`src/rtl/rv32i_instr_encoder.sv`:
```
// rtl/rv32i_instr_encoder.sv - RV32I field-bundle encoder streaming legal words into instruction memory
module rv32i_instr_encoder #(
    parameter int ADDR_W    = 10,
    parameter int DEPTH     = 1024,
    parameter int BASE_ADDR = 0
) (
    input  logic              clk,
    input  logic              rst_n,
    input  logic              start,
    input  logic              finish,
    input  logic              in_valid,
    output logic              in_ready,
    input  logic [3:0]        kind,
    input  logic [3:0]        alu_op,
    input  logic [2:0]        f3,
    input  logic [4:0]        rd,
    input  logic [4:0]        rs1,
    input  logic [4:0]        rs2,
    input  logic [31:0]       imm,
    output logic              imem_we,
    output logic [ADDR_W-1:0] imem_addr,
    output logic [31:0]       imem_wdata,
    output logic [ADDR_W:0]   words,
    output logic              err,
    output logic [7:0]        err_count,
    output logic              done
);
    localparam logic [ADDR_W-1:0] BASE_W  = BASE_ADDR[ADDR_W-1:0];
    localparam logic [ADDR_W:0]   DEPTH_W = DEPTH[ADDR_W:0];

    localparam logic [3:0] K_R = 4'd0, K_I = 4'd1, K_LOAD = 4'd2, K_STORE = 4'd3, K_BRANCH = 4'd4;
    localparam logic [3:0] K_JAL = 4'd5, K_JALR = 4'd6, K_LUI = 4'd7, K_AUIPC = 4'd8;
    localparam logic [3:0] A_SUB = 4'd1, A_AND = 4'd2, A_OR = 4'd3, A_XOR = 4'd4;
    localparam logic [3:0] A_SLT = 4'd5, A_SLL = 4'd6, A_SRL = 4'd7, A_SRA = 4'd8;

    localparam logic [6:0] OP_R = 7'b0110011, OP_IMM = 7'b0010011, OP_LOAD = 7'b0000011;
    localparam logic [6:0] OP_STORE = 7'b0100011, OP_BRANCH = 7'b1100011, OP_JAL = 7'b1101111;
    localparam logic [6:0] OP_JALR = 7'b1100111, OP_LUI = 7'b0110111, OP_AUIPC = 7'b0010111;

    typedef enum logic [1:0] {S_IDLE, S_LOAD, S_DONE} state_e;

    state_e            state_q, state_d;
    logic [ADDR_W-1:0] next_addr_q, next_addr_d;
    logic [ADDR_W:0]   words_q, words_d;
    logic              err_q, err_d;
    logic [7:0]        err_count_q, err_count_d;
    logic              we_q, we_d;
    logic [ADDR_W-1:0] waddr_q, waddr_d;
    logic [31:0]       wdata_q, wdata_d;

    logic        legal;
    logic [31:0] word;
    logic [2:0]  f3_alu;
    logic [6:0]  funct7;
    logic        op_ok, is_shift, imm_i_ok, imm_b_ok, imm_j_ok;

    // Encoder: pure function of the bundle; legality and the word are computed together.
    always_comb begin
        op_ok    = (alu_op <= A_SRA);
        is_shift = (alu_op == A_SLL) || (alu_op == A_SRL) || (alu_op == A_SRA);
        funct7   = ((alu_op == A_SUB) || (alu_op == A_SRA)) ? 7'b0100000 : 7'b0000000;
        imm_i_ok = (&imm[31:11]) || (~|imm[31:11]);
        imm_b_ok = ((&imm[31:12]) || (~|imm[31:12])) && !imm[0];
        imm_j_ok = ((&imm[31:20]) || (~|imm[31:20])) && !imm[0];
        f3_alu   = 3'b000;
        case (alu_op)
            A_AND:        f3_alu = 3'b111;
            A_OR:         f3_alu = 3'b110;
            A_XOR:        f3_alu = 3'b100;
            A_SLT:        f3_alu = 3'b010;
            A_SLL:        f3_alu = 3'b001;
            A_SRL, A_SRA: f3_alu = 3'b101;
            default:      f3_alu = 3'b000;
        endcase
        legal = 1'b0;
        word  = 32'h0;
        case (kind)
            K_R: begin
                legal = op_ok;
                word  = {funct7, rs2, rs1, f3_alu, rd, OP_R};
            end
            K_I: begin
                legal = op_ok && (alu_op != A_SUB) && (is_shift ? (imm[31:5] == 27'd0) : imm_i_ok);
                word  = {(is_shift ? {funct7, imm[4:0]} : imm[11:0]), rs1, f3_alu, rd, OP_IMM};
            end
            K_LOAD: begin
                legal = imm_i_ok && (f3 != 3'd3) && (f3 != 3'd6) && (f3 != 3'd7);
                word  = {imm[11:0], rs1, f3, rd, OP_LOAD};
            end
            K_STORE: begin
                legal = imm_i_ok && (f3 <= 3'd2);
                word  = {imm[11:5], rs2, rs1, f3, imm[4:0], OP_STORE};
            end
            K_BRANCH: begin
                legal = imm_b_ok && (f3 != 3'd2) && (f3 != 3'd3);
                word  = {imm[12], imm[10:5], rs2, rs1, f3, imm[4:1], imm[11], OP_BRANCH};
            end
            K_JAL: begin
                legal = imm_j_ok;
                word  = {imm[20], imm[10:1], imm[11], imm[19:12], rd, OP_JAL};
            end
            K_JALR: begin
                legal = imm_i_ok;
                word  = {imm[11:0], rs1, 3'b000, rd, OP_JALR};
            end
            K_LUI: begin
                legal = (imm[11:0] == 12'd0);
                word  = {imm[31:12], rd, OP_LUI};
            end
            K_AUIPC: begin
                legal = (imm[11:0] == 12'd0);
                word  = {imm[31:12], rd, OP_AUIPC};
            end
            default: begin
                legal = 1'b0;
                word  = 32'h0;
            end
        endcase
    end

    always_comb begin
        state_d     = state_q;
        next_addr_d = next_addr_q;
        words_d     = words_q;
        err_d       = err_q;
        err_count_d = err_count_q;
        we_d        = 1'b0;
        waddr_d     = waddr_q;
        wdata_d     = wdata_q;
        case (state_q)
            S_IDLE, S_DONE: begin
                if (start) begin
                    state_d     = S_LOAD;
                    next_addr_d = BASE_W;
                    words_d     = '0;
                    err_d       = 1'b0;
                    err_count_d = 8'd0;
                end
            end
            S_LOAD: begin
                if (in_valid) begin
                    if (legal) begin
                        we_d        = 1'b1;
                        waddr_d     = next_addr_q;
                        wdata_d     = word;
                        next_addr_d = next_addr_q + 1'b1;
                        words_d     = words_q + 1'b1;
                        // Reaching DEPTH closes the session on the same edge as the last transfer.
                        if (words_d == DEPTH_W) state_d = S_DONE;
                    end else begin
                        err_d = 1'b1;
                        if (err_count_q != 8'hFF) err_count_d = err_count_q + 8'd1;
                    end
                end
                if (finish) state_d = S_DONE;
            end
            default: state_d = S_IDLE;
        endcase
    end

    always_ff @(posedge clk) begin
        if (!rst_n) begin
            state_q     <= S_IDLE;
            next_addr_q <= BASE_W;
            words_q     <= '0;
            err_q       <= 1'b0;
            err_count_q <= 8'd0;
            we_q        <= 1'b0;
            waddr_q     <= '0;
            wdata_q     <= 32'h0;
        end else begin
            state_q     <= state_d;
            next_addr_q <= next_addr_d;
            words_q     <= words_d;
            err_q       <= err_d;
            err_count_q <= err_count_d;
            we_q        <= we_d;
            waddr_q     <= waddr_d;
            wdata_q     <= wdata_d;
        end
    end

    assign in_ready   = (state_q == S_LOAD);
    assign done       = (state_q == S_DONE);
    assign imem_we    = we_q;
    assign imem_addr  = waddr_q;
    assign imem_wdata = wdata_q;
    assign words      = words_q;
    assign err        = err_q;
    assign err_count  = err_count_q;
endmodule

```
`config.mk`:
```
export PLATFORM = asap7
export DESIGN_NAME = rv32i_instr_encoder
export DESIGN_NICKNAME = d
export VERILOG_FILES = /design/src/rtl/rv32i_instr_encoder.sv
export SDC_FILE = /design/constraint.sdc
export NUM_CORES = 1
export LEC_CHECK = 0
export BUFFER_PORTS_ARGS = -buffer_cell BUFx2_ASAP7_75t_R
export CORE_UTILIZATION = 47
export CORNER = WC
export CTS_CLUSTER_SIZE = 8
export DETAILED_ROUTE_END_ITERATION = 6
export PLACE_DENSITY = 0.74
export RECOVER_POWER = 50
export SETUP_SLACK_MARGIN = 5.0
export SYNTH_ARGS = -nofsm -noshare
export SYNTH_HDL_FRONTEND = slang
export SYNTH_SLANG_ARGS = --single-unit
```
`constraint.sdc`:
```
# times in ps, capacitances in fF
create_clock -name clk -period 517 [get_ports clk]
set_clock_uncertainty 5 [all_clocks]
set_input_delay 77.55 -clock clk [delete_from_list [all_inputs] [get_ports clk]]
set_output_delay 77.55 -clock clk [all_outputs]
set_load 2 [all_outputs]
```
Word-level counts from Yosys, hierarchy flattened
Cells that the tools add are included.
{"block": "classes", "addsub": 3, "magnitude_cmp": 2, "n_eq_ne": 33, "mux": 30, "reduce_logical": 40}
{"op": "case mux 32 bit (9 select lines)", "count": 1}
{"op": "2-to-1 mux 11 bit", "count": 3}
{"op": "== test 4 x 3 -> 1 bit, second input constant", "count": 8}
{"op": "2-to-1 mux 8 bit", "count": 4}
{"op": "2-to-1 mux 10 bit", "count": 3}
{"op": "zero test 27 bit", "count": 1}
{"op": "case mux 11 bit (2 select lines)", "count": 1}
{"op": "AND reduction 21 bit", "count": 1}
{"op": "OR reduction 21 bit", "count": 1}
{"op": "case mux 10 bit (2 select lines)", "count": 1}
{"op": "AND reduction 20 bit", "count": 1}
{"op": "OR reduction 20 bit", "count": 1}
{"op": "case mux 3 bit (6 select lines)", "count": 1}
{"op": "== test 4 x 2 -> 1 bit, second input constant", "count": 4}
{"op": "case mux 8 bit (2 select lines)", "count": 1}
{"op": "zero test 12 bit", "count": 1}
{"op": "2-to-1 mux 12 bit", "count": 1}
{"op": "inequality test 3 x 2 -> 1 bit, second input constant", "count": 4}
{"op": "AND reduction 12 bit", "count": 1}
{"op": "AND reduction 4 bit", "count": 3}
{"op": "OR reduction 12 bit", "count": 1}
{"op": "adder 11 x 1 -> 11 bit, second input constant", "count": 1}
{"op": "== test 11 bit, second input constant", "count": 1}
{"op": "adder 10 x 1 -> 10 bit, second input constant", "count": 1}
{"op": "27 further kinds", "count": 62}
{"block": "word_totals", "ff_bits": 75, "input_bits": 63, "output_inout_bits": 65, "wordCells": 116}

Longest topological paths before layout
Gate-level depths: netlist of run 1.
{"block": "depth", "ltp_word": 11, "mapped_depth": 11, "mapped_depth_nobuf": 8}

Worst setup path after synthesis of run 1
OpenSTA, ideal clock, no wires.
{"block": "synth_timing", "kind": "input to register", "startpoint": "input kind[0]", "endpoint": "register wdata_q[30] (netlist: imem_wdata[30])", "setup_ps": 7.9, "t_arrival_ps": 537.1, "required_time_ps": 504.1, "setup_slack_ps": -33.0, "cell_stages": 11, "n_path_buf": 3, "path_cell_list": "BUFx6f NOR3x2 AND2x4 AOI21x1 OR5x1 NAND3x1 OAI21x1 BUFx6f OR3x1 OA211x2 BUFx6f"}
{"block": "synth_via", "elab_chain_cells": 4, "word_cells_on_any_way": 13, "cone_classes": "eq/ne (8); mux (2); reduce/logical (3)"}
{"item": "start, declared", "line": "13", "text": "input logic [3:0] kind,"}
{"item": "== test 4 bit or == test 4 x 3 -> 1 bit (tied branches)", "line": "77", "text": "case (kind)"}
{"item": "OR reduction 2 bit (no line)"}
{"item": "case mux 1 bit (8 select lines)", "line": "77"}
{"item": "AND reduction 3 bit (no line)"}
{"item": "end signal, assigned", "line": "179", "text": "wdata_q <= wdata_d;"}
{"item": "end, declared", "line": "49", "text": "logic [31:0] wdata_q, wdata_d;"}
Several ways; a longest one is shown, not always the timed one.
A chain may end at the register's enable or synchronous reset.

Worst setup path after layout of run 1
{"block": "layout_timing", "startpoint": "input imm[25]", "endpoint": "register next_addr_q[4]"}
{"block": "layout_via", "elab_chain_cells": 9, "word_cells_on_any_way": 26, "cone_classes": "eq/ne (1); mux (2); reduce/logical (23)"}
{"item": "start, declared", "line": "19", "text": "input logic [31:0] imm,"}
{"item": "OR reduction 21 bit or OR reduction 20 bit (tied branches)", "line": "62, 63"}
{"item": "zero test 1 bit (on tied branches)", "line": "62, 63"}
{"item": "logical OR 1 bit (on tied branches)", "line": "62, 63"}
{"item": "logical AND 1 bit (on tied branches)", "line": "87, 63"}
{"item": "logical AND 1 bit (on tied branches) (2 in series)", "line": "87, 95"}
{"item": "case mux 1 bit (8 select lines) (*)", "line": "77"}
{"item": "inequality test 2 x 1 -> 1 bit (no line) (*)"}
{"item": "AND reduction 4 bit (no line) (*)"}
{"item": "end signal, assigned", "line": "173", "text": "next_addr_q <= next_addr_d;"}
{"item": "end, declared", "line": "43", "text": "logic [ADDR_W-1:0] next_addr_q, next_addr_d;"}
Mark *: on every way between the ends. The rest lies on a longest branch, timed or not.

==> results of run 1 <==
-- layer usage --
layer  track usage, %  up-vias  wire (µm)
M7                  0        -          0
M6                  0        0          0
M5               4.73        0        114
M4               2.81      108        165
M3               20.8      421        862
M2               21.5     3279        623
M1                  -     2447          -
-- kinds of logic (layout without fill, tap and decap cells) --
family                    Yosys count  count (layout)
and+or+nand+nor                   198             198
AOI/OAI and AO/OA                 181             181
buffers and inverters             161             307
DFF                                74              74
xor gates and xnor gates            1               1
-- area by class of cell --
cell class / count / share of cell area, %
multi-input cells: 380 / 47.4
flip-flops and latches: 74 / 25.0
repair buffers: 205 / 17.8
inverters: 86 / 4.40
well taps: 90 / 3.05
clock buffers: 11 / 1.44
clock inverters: 5 / 0.880
-- power by group --
part	internal [W]	leakage [nW]	switching, W	total (W)
logic	0.0000223	956	0.0000251	0.0000484
registers	0.000134	186	0.000000604	0.000134
clock network	0.0000392	30.4	0.0000540	0.0000932
-- cell usage in the layout, fill, tap and decap left out, drive strengths merged --
master | synthesis | final
OA21 | 25 | 25
AO22 | 11 | 11
OA31 | 1 | 1
AO221 | 23 | 23
DFFHQN | 74 | 74
NOR2 | 20 | 20
NAND3 | 1 | 1
AOI22 | 2 | 2
OA33 | 2 | 2
AO31 | 2 | 2
OR3 | 20 | 20
CKINVDC | 0 | 1
OA211 | 42 | 42
AO222 | 6 | 6
NAND2 | 34 | 34
AO21 | 31 | 31
AOI211 | 1 | 1
AOI21 | 14 | 14
OR5 | 2 | 2
XNOR2 | 1 | 1
OAI21 | 7 | 7
AND2 | 31 | 31
AND5 | 6 | 6
OR4 | 14 | 14
INV | 86 | 90
BUF | 75 | 216
OR2 | 19 | 19
AND4 | 19 | 19
NOR3 | 3 | 3
OAI22 | 1 | 1
AND3 | 29 | 29
AO32 | 13 | 13
-- worst min-delay path: cells and delay by family --
kind / cells / cell delay (ps)
and+or+nand+nor: 1 / 24
buffers and inverters: 1 / 21
AOI/OAI and AO/OA: 1 / 14
-- worst min-delay path by stage --
stage                      start          to  slack [ps]  cells past startpoint
after floorplan              err         err          70                      1
after global placement       err         err          73                      1
after detailed placement     err         err          72                      1
after CTS                 finish  state_q[0]           7                      3
after global routing      finish  state_q[0]           4                      3
final                     finish  state_q[0]          10                      3
-- metrics by stage --
stage / hold WS, ps / total power (W)
CTS: 6.65 / 0.000276
global placement: 72.7 / 0.000187
finish: 10.3 / 0.000276
global route: 3.54 / 0.000283
floorplan: 69.6 / 0.000170
detailed placement: 72.5 / 0.000188
-- sequential cells by signal, indices dropped and copies added, names as in the netlist --
register / cells
err: 1
state_q: 2
next_addr_q: 10
words: 11
err_count: 8
imem_we: 1
imem_addr: 10
imem_wdata: 31
==> reports/metrics.yaml, run 1 <==
status: "completed"
nets: 819
hold_path.class: "primary input to flop"
drive_gt1_share_pct: 47.0
p_leak_nw: 1170
cts_setup_buffers: 0
slowest_stage: "OA33x2"
hold_violations: 0
synth_comb_area_leader: "compound AO/OA/AOI/OAI gates"
p_per_area_nw_per_um2: 3200
synth_common_cells: "INVx1 (85), DFFHQNx1 (74), BUFx2 (46)"
place.gp.congestion: 0.579
fin_crit_sh_pct: 97.3
cts_resized: 0
dp.cells: 835
fmax_ghz: 1.99
reg2reg_from: "err_count[2]"
synthFlopType: "DFFHQNx1"
crit_chain: "BUFx2, OR4x1, NOR3x1, NOR2x1, OA33x2, NAND3x2, OA21x2, BUFx2, OA21x2, OA21x2"
wirelength_um: 1770
reg2reg_depth: 8
fp-row-count: 45
cp-startpoint: "imm[25]"
placed_area_um2: 84.3
ir_drop_mv: 1.03
crit_buf_inv: 2
critPathCaptureType: "flop"
grt_use_total_pct: 10.3
die_h_um: 14.5
path_class: "primary input to flop"
design_area_um2: 86.2
numCtsBuffers: 9
clk_pin_slew_worst_paths_ps: 42
worstPathMaxFanout: 21
synth.area.top_cells: "DFFHQNx1 (30%), OA211x2 (6.7%), INVx1 (5.1%)"
ys_seq_area_share_pct: 29.6
clockBufferDepth: 2
drt-initial-drc-count: 212
min_period_ps: 503
clock-sinks: 74
dr.pass1.iters: 4
fin_setup_tns_ps: 0
core_um2: 151
synth_top_area_cell: "DFFHQNx1"
cts_max_level: 3
synthArstFlopShare_pct: 0
cap_violations: 0
synth_top_area_share_pct: 29.6
syn2layout_area_growth_pct: 18.2
cp_common_cell: "OA21x2"
grt_pass1_vias: 5976
fin_cells: 851
endpoint: "next_addr_q[4]"
dieArea_um2: 209
vias: 6255
finalSetupViolCount: 0
worst_pin_slew_ps: 199
clock_tree.root_cell: "BUFx4"
viasPerCell: 7.35
cts_tree: "built"
syn_inst: 615
overflow: 0
drcViolationCount: 0
yosys.cell_count.top_type: "INVx1"
required_ps: 585
ys_seq_elements: 74
cp.depth: 10
synth_area_um2: 72.9
rsz0062_at_grt: "no"
grt_max_degree: 45
max_stage_delay_ps: 75
io_buffers: 127
slew-limit-headroom_pct: 37.9
worst_slack_ps: 13.9
synth_fa_ha_area_share_pct: 0
ys_types: 37
startpoint_type: "primary input"
seqCellArea_um2: 21.6
grt_pass1_wl_um: 2800
hpwl_um: 1410
ioPinCount: 128
chipWidth_um: 14.5
yosys_warnings: 1
rrSetupSlack_ps: 20
final_core_utilization_pct: 57.1
post_synth.cell_area_avg_um2: 0.119
pre_cts_ws_ps: -42.0
ctsHoldBuffers: 0
multi_input_area_um2: 40.8
worst_path_dominant_cell_family: "compound AO/OA/AOI/OAI gates"
fillers: 848
synthSimpleGateAreaFrac_pct: 25.7
post_drt_wl_per_cell_um: 2.08
worst-endpoint-arrival_ps: 571
synth_compound_area_share_pct: 29.6
regToRegEndpoint: "err_count[3]"
drv_slew: 0
diodes: 0
detail-route-antenna-nets: 0
synth_xor_area_share_pct: 0.220
start_util_pct: 48.3
clk_latency_ps: 95
synth_fp_nets: 678
Power figures use the tool's default switching activity.
==> run 2, diff against run 1 <==
--- a/config.mk
+++ b/config.mk
@@ -10,9 +10,10 @@
 export CORNER = WC
 export CTS_CLUSTER_SIZE = 8
 export DETAILED_ROUTE_END_ITERATION = 6
-export PLACE_DENSITY = 0.74
+export PLACE_DENSITY = 0.72
 export RECOVER_POWER = 50
 export SETUP_SLACK_MARGIN = 5.0
+export SLEW_MARGIN = 10
 export SYNTH_ARGS = -nofsm -noshare
 export SYNTH_HDL_FRONTEND = slang
 export SYNTH_SLANG_ARGS = --single-unit
==> constraint.sdc (replaced) <==
# times in ps, capacitances in fF
create_clock -name clk -period 590 [get_ports clk]
set_clock_uncertainty 5 [all_clocks]
set_input_delay 88.5 -clock clk [delete_from_list [all_inputs] [get_ports clk]]
set_output_delay 88.5 -clock clk [all_outputs]
set_load 2 [all_outputs]
==> run 2 against run 1 <==
Non-clock buffer count shrank 49. Final cell count fell by 5.8%. Power is 9.2% lower. Critical path depth is 5 lower. Critical endpoint is now in_ready.
==> reports/metrics.yaml, run 2 (synthesized netlist as in run 1, its figures left out) <==
cap_violations: 0  # unchanged
drt-initial-drc-count: 173  # was 212
largest_register_ffs: 31  # unchanged
p_leak_nw: 1110  # was 1170 nW
hpwl_um: 1360  # was 1410 µm
min_to: "state_q[0]"  # unchanged
grt_use_total_pct: 9.93  # was 10.3%
critPathCaptureType: "output port"  # was flop
holdPathStages: 3  # unchanged
syn2layout_area_growth_pct: 12.7  # was 18.2%
overflow: 0  # unchanged
nets: 770  # was 819
cts_tree: "built"  # unchanged
final_cell_mix: "BUFx2 (150), INVx1 (85), DFFHQNx1 (74)"  # was BUFx2 (193), INVx1 (84), DFFHQNx1 (74)
rrSetupSlack_ps: 71  # was 20 ps
ioPinCount: 128  # unchanged
clockBufferDepth: 2  # unchanged
fin_setup_tns_ps: 0  # unchanged
clock_tree.root_cell: "BUFx4"  # unchanged
grt_pass1_vias: 5632  # was 5976
clk_pin_slew_worst_paths_ps: 38  # was 42 ps
ctsHoldBuffers: 0  # unchanged
wirelength_um: 1740  # was 1770 µm
start_util_pct: 48.3  # unchanged
grt_pass1_wl_um: 2700  # was 2800 µm
final_common_cell: "BUFx2"  # unchanged
drv_slew: 0  # unchanged
worstPathMaxFanout: 13  # was 21
startpoint_type: "flop"  # was primary input
detail-route-antenna-nets: 0  # unchanged
fin_crit_sh_pct: 91.9
hold_violations: 0  # unchanged
die_h_um: 14.5  # unchanged
place.gp.congestion: 0.591  # was 0.579
ir_drop_mv: 1.48  # was 1.03 mV
diodes: 0  # unchanged
dr.pass1.iters: 4  # unchanged
reg2reg_depth: 8  # unchanged
core_um2: 151  # unchanged
cts_resized: 0  # unchanged
grt_max_degree: 51  # was 45
fmax_ghz: 1.84
viasPerCell: 7.58  # was 7.35
worst_pin_slew_ps: 190  # was 199 ps
post_drt_wl_per_cell_um: 2.17  # was 2.08 µm
cts_setup_buffers: 0  # unchanged
slew-limit-headroom_pct: 40.8  # was 37.9%
dp.cells: 786  # was 835
hold_path.class: "primary input to flop"  # unchanged
cts_max_level: 3  # unchanged
numCtsBuffers: 9  # unchanged
fin_cells: 802  # was 851
reg2reg_from: "err_count[0]"  # was err_count[2]
clock-sinks: 74  # unchanged
io_buffers: 127  # unchanged
fp-row-count: 45  # unchanged
vias: 6079  # was 6255
holdCritStartpoint: "finish"  # unchanged
rsz0062_at_grt: "no"  # unchanged
chipWidth_um: 14.5  # unchanged
worst-endpoint-arrival_ps: 449  # was 571 ps
min_period_ps: 542
dieArea_um2: 209  # unchanged
drcViolationCount: 0  # unchanged
status: "completed"  # unchanged
path_class: "flop to output port"  # was primary input to flop
drive_gt1_share_pct: 42.7  # was 47.0%
p_per_area_nw_per_um2: 3050  # was 3200 nW/µm²
final_core_utilization_pct: 54.5  # was 57.1%
regToRegEndpoint: "err_count[3]"  # unchanged
required_ps: 497  # was 585 ps
clk_latency_ps: 96  # was 95 ps
finalSetupViolCount: 0  # unchanged
[run 2: changes by cell type in the layout (fill, tap and decap cells not counted), sizes merged]
cell     delta
BUF        -48
CKINVDC     -1
[run 2: worst max-delay path, cell delays in order (launching register included)]
cell,delay (ps)
DFFHQNx1,106
INVx1,31
NAND2x1,55
INVx1,51
BUFx2,63
BUFx2,46
[run 2: how the worst max path moves through the flow]
| stage | start | to | cells past startpoint |
|---|---|---|---|
| 2_1_floorplan | kind[0] | imem_wdata[30] | 11 |
| 3_3_place_gp | imm[10] | imem_wdata[29] | 9 |
| 3_5_place_dp | imm[10] | imem_wdata[25] | 9 |
| 4_1_cts | state_q[0] | in_ready | 5 |
| 5_1_grt | state_q[0] | in_ready | 5 |
| 6_report | state_q[0] | in_ready | 5 |
[run 2: power by group]
group	switching (W)	total [W]	internal (W)	leakage, nW
registers	0.000000625	0.000118	0.000117	186
clock network	0.0000462	0.0000948	0.0000485	38.5
logic	0.0000207	0.0000380	0.0000164	889
[run 2: final cells by class]
cell class / count / area [µm²]
timing repair buffer: 156 / 11.6
fill: 801 / 68.7
tap: 90 / 2.62
clock inverter: 4 / 0.335
sequential: 74 / 21.6
multi-input combinational: 380 / 40.5
inverter: 86 / 3.78
clock buffer: 12 / 1.76
[run 2: metrics by stage]
step	hold WS, ps	cell area, µm²	worst slack, ps	total power (W)
2_1_floorplan	69.6	72.9	29.0	0.000149
3_3_place_gp	73.0	80.1	15.3	0.000160
3_5_place_dp	74.4	80.1	10.2	0.000161
4_1_cts	20.3	82.2	47.6	0.000251
5_1_grt	16.0	82.2	25.2	0.000258
6_report	22.6	82.2	47.9	0.000251
[run 2: layer usage]
layer / vias to the layer above / wire length (µm) / GRT usage, %
M1: 2350 / - / -
M2: 3147 / 647 / 22.7
M3: 475 / 763 / 18.1
M4: 107 / 205 / 3.15
M5: 0 / 125 / 4.93
M6: 0 / 0 / 0
M7: - / 0 / 0
==> run 3, diff against run 2 <==
--- a/config.mk
+++ b/config.mk
@@ -6,11 +6,10 @@
 export NUM_CORES = 1
 export LEC_CHECK = 0
 export BUFFER_PORTS_ARGS = -buffer_cell BUFx2_ASAP7_75t_R
-export CORE_UTILIZATION = 47
+export CORE_UTILIZATION = 40
 export CORNER = WC
 export CTS_CLUSTER_SIZE = 8
 export DETAILED_ROUTE_END_ITERATION = 6
-export PLACE_DENSITY = 0.72
 export RECOVER_POWER = 50
 export SETUP_SLACK_MARGIN = 5.0
 export SLEW_MARGIN = 10
==> run 3 against run 2 <==
Critical path depth is the same. Final cell count rose by 0.75%. First-iteration DRC count increased by 21%.
==> reports/metrics.yaml, run 3 (synthesized netlist as in run 1, its figures left out) <==
rsz0062_at_grt: "no"  # unchanged
diodes: 0  # unchanged
grt_pass1_wl_um: 2780  # was 2700 µm
wirelength_um: 1800  # was 1740 µm
overflow: 0  # unchanged
p_per_area_nw_per_um2: 2980  # was 3050 nW/µm²
final_cell_mix: "BUFx2 (149), INVx1 (85), DFFHQNx1 (74)"  # was BUFx2 (150), INVx1 (85), DFFHQNx1 (74)
multi_input_area_um2: 40.5  # unchanged
grt_use_total_pct: 8.94  # was 9.93%
finalSetupViolCount: 0  # unchanged
hold_path.class: "primary input to flop"  # unchanged
numCtsBuffers: 9  # unchanged
min_period_ps: 511  # was 542 ps
place.gp.congestion: 0.589  # was 0.591
clk_latency_ps: 95  # was 96 ps
cts_setup_buffers: 0  # unchanged
seqCellArea_um2: 21.6  # unchanged
drt-initial-drc-count: 209  # was 173
ir_drop_mv: 0.984  # was 1.48 mV
dp.cells: 792  # was 786
vias: 6091  # was 6079
fin_cells: 808  # was 802
grt_pass1_vias: 5742  # was 5632
post_drt_wl_per_cell_um: 2.23  # was 2.17 µm
path_class: "flop to output port"  # unchanged
syn2layout_area_growth_pct: 12.7  # about the same
status: "completed"  # unchanged
core_um2: 178  # was 151 µm²
fin_setup_tns_ps: 0  # unchanged
required_ps: 497  # about the same
dieArea_um2: 240  # was 209 µm²
cts_max_level: 3  # unchanged
drcViolationCount: 0  # unchanged
dr.pass1.iters: 4  # unchanged
largest_register_ffs: 31  # unchanged
die_h_um: 15.5  # was 14.5 µm
fp-row-count: 49  # was 45
slowest_stage: "DFFHQNx1"  # unchanged
worstPathMaxFanout: 7  # was 13
worst_pin_slew_ps: 201  # was 190 ps
cts_tree: "built"  # unchanged
max_stage_delay_ps: 105  # was 106 ps
crit_chain: "INVx1, NAND2x1, INVx1, BUFx2, BUFx2"  # unchanged
ctsHoldBuffers: 0  # unchanged
drv_slew: 0  # unchanged
drive_gt1_share_pct: 42.5  # was 42.7%
fillers: 977  # was 801
hold_violations: 0  # unchanged
cap_violations: 0  # unchanged
startpoint_type: "flop"  # unchanged
nets: 768  # was 770
clock_tree.root_cell: "BUFx4"  # unchanged
grt_max_degree: 54  # was 51
chipWidth_um: 15.5  # was 14.5 µm
p_leak_nw: 1110  # about the same
cts_resized: 0  # unchanged
p_total_w: 0.000245  # was 0.000251 W
final_core_utilization_pct: 46.2  # was 54.5%
fmax_ghz: 1.96  # was 1.84 GHz
io_buffers: 127  # unchanged
slew-limit-headroom_pct: 37.1  # was 40.8%
detail-route-antenna-nets: 0  # unchanged
hpwl_um: 1400  # was 1360 µm
ioPinCount: 128  # unchanged
critPathCaptureType: "output port"  # unchanged
clk_pin_slew_worst_paths_ps: 37  # was 38 ps
start_util_pct: 41.0  # was 48.3%
clock-sinks: 74  # unchanged
final_common_cell: "BUFx2"  # unchanged
viasPerCell: 7.54  # was 7.58
fin_crit_sh_pct: 86.6  # was 91.9%
clockBufferDepth: 2  # unchanged
worst-endpoint-arrival_ps: 417  # was 449 ps
run 3: area by class of cell:
cell class                      instances  area share (%)
Clock inverter                          4           0.443
Timing Repair Buffer                  154            14.0
Inverter                               86            4.59
Clock buffer                           12            1.99
Tap cell                               98            3.48
Multi-Input combinational cell        380            49.2
Sequential cell                        74            26.2
run 3: path summary, 6_finish.rpt:
kind | cells past startpoint | slack (ps) | start | end
max reg2reg | 8 | 80 | words[4] | state_q[1]
max | 5 | 79 | state_q[0] | in_ready
min reg2reg | 1 | 74 | err | err
min | 3 | 23 | finish | state_q[0]
run 3: metal layers:
| layer | wire length (µm) | GRT usage, % | vias up |
|---|---|---|---|
| M7 | 0 | 0 | - |
| M4 | 135 | 2.26 | 123 |
| M5 | 144 | 5.25 | 2 |
| M1 | - | - | 2345 |
| M2 | 678 | 19.2 | 3245 |
| M3 | 840 | 17.2 | 376 |
| M6 | 0 | 0 | 0 |
run 3: power breakdown:
part	total [W]	internal [W]	switching [W]
Clock	0.0000886	0.0000446	0.0000440
Combinational	0.0000385	0.0000165	0.0000210
Sequential	0.000118	0.000117	0.000000631
run 3: worst max-delay path, delay by kind of cell, from the launching register on:
kind	cells	cell delay, ps
buffers and inverters	4	161
flip-flops	1	105
AND/OR/NAND/NOR	1	55
run 3: stage by stage:
step | instance area (µm²) | worst slack (ps) | hold WS (ps)
2_1_floorplan | 72.9 | 29.0 | 69.6
3_3_place_gp | 80.3 | 17.3 | 72.1
3_5_place_dp | 80.3 | 13.1 | 74.0
4_1_cts | 82.3 | 78.3 | 19.3
5_1_grt | 82.2 | 57.8 | 17.7
6_report | 82.2 | 79.1 | 23.3
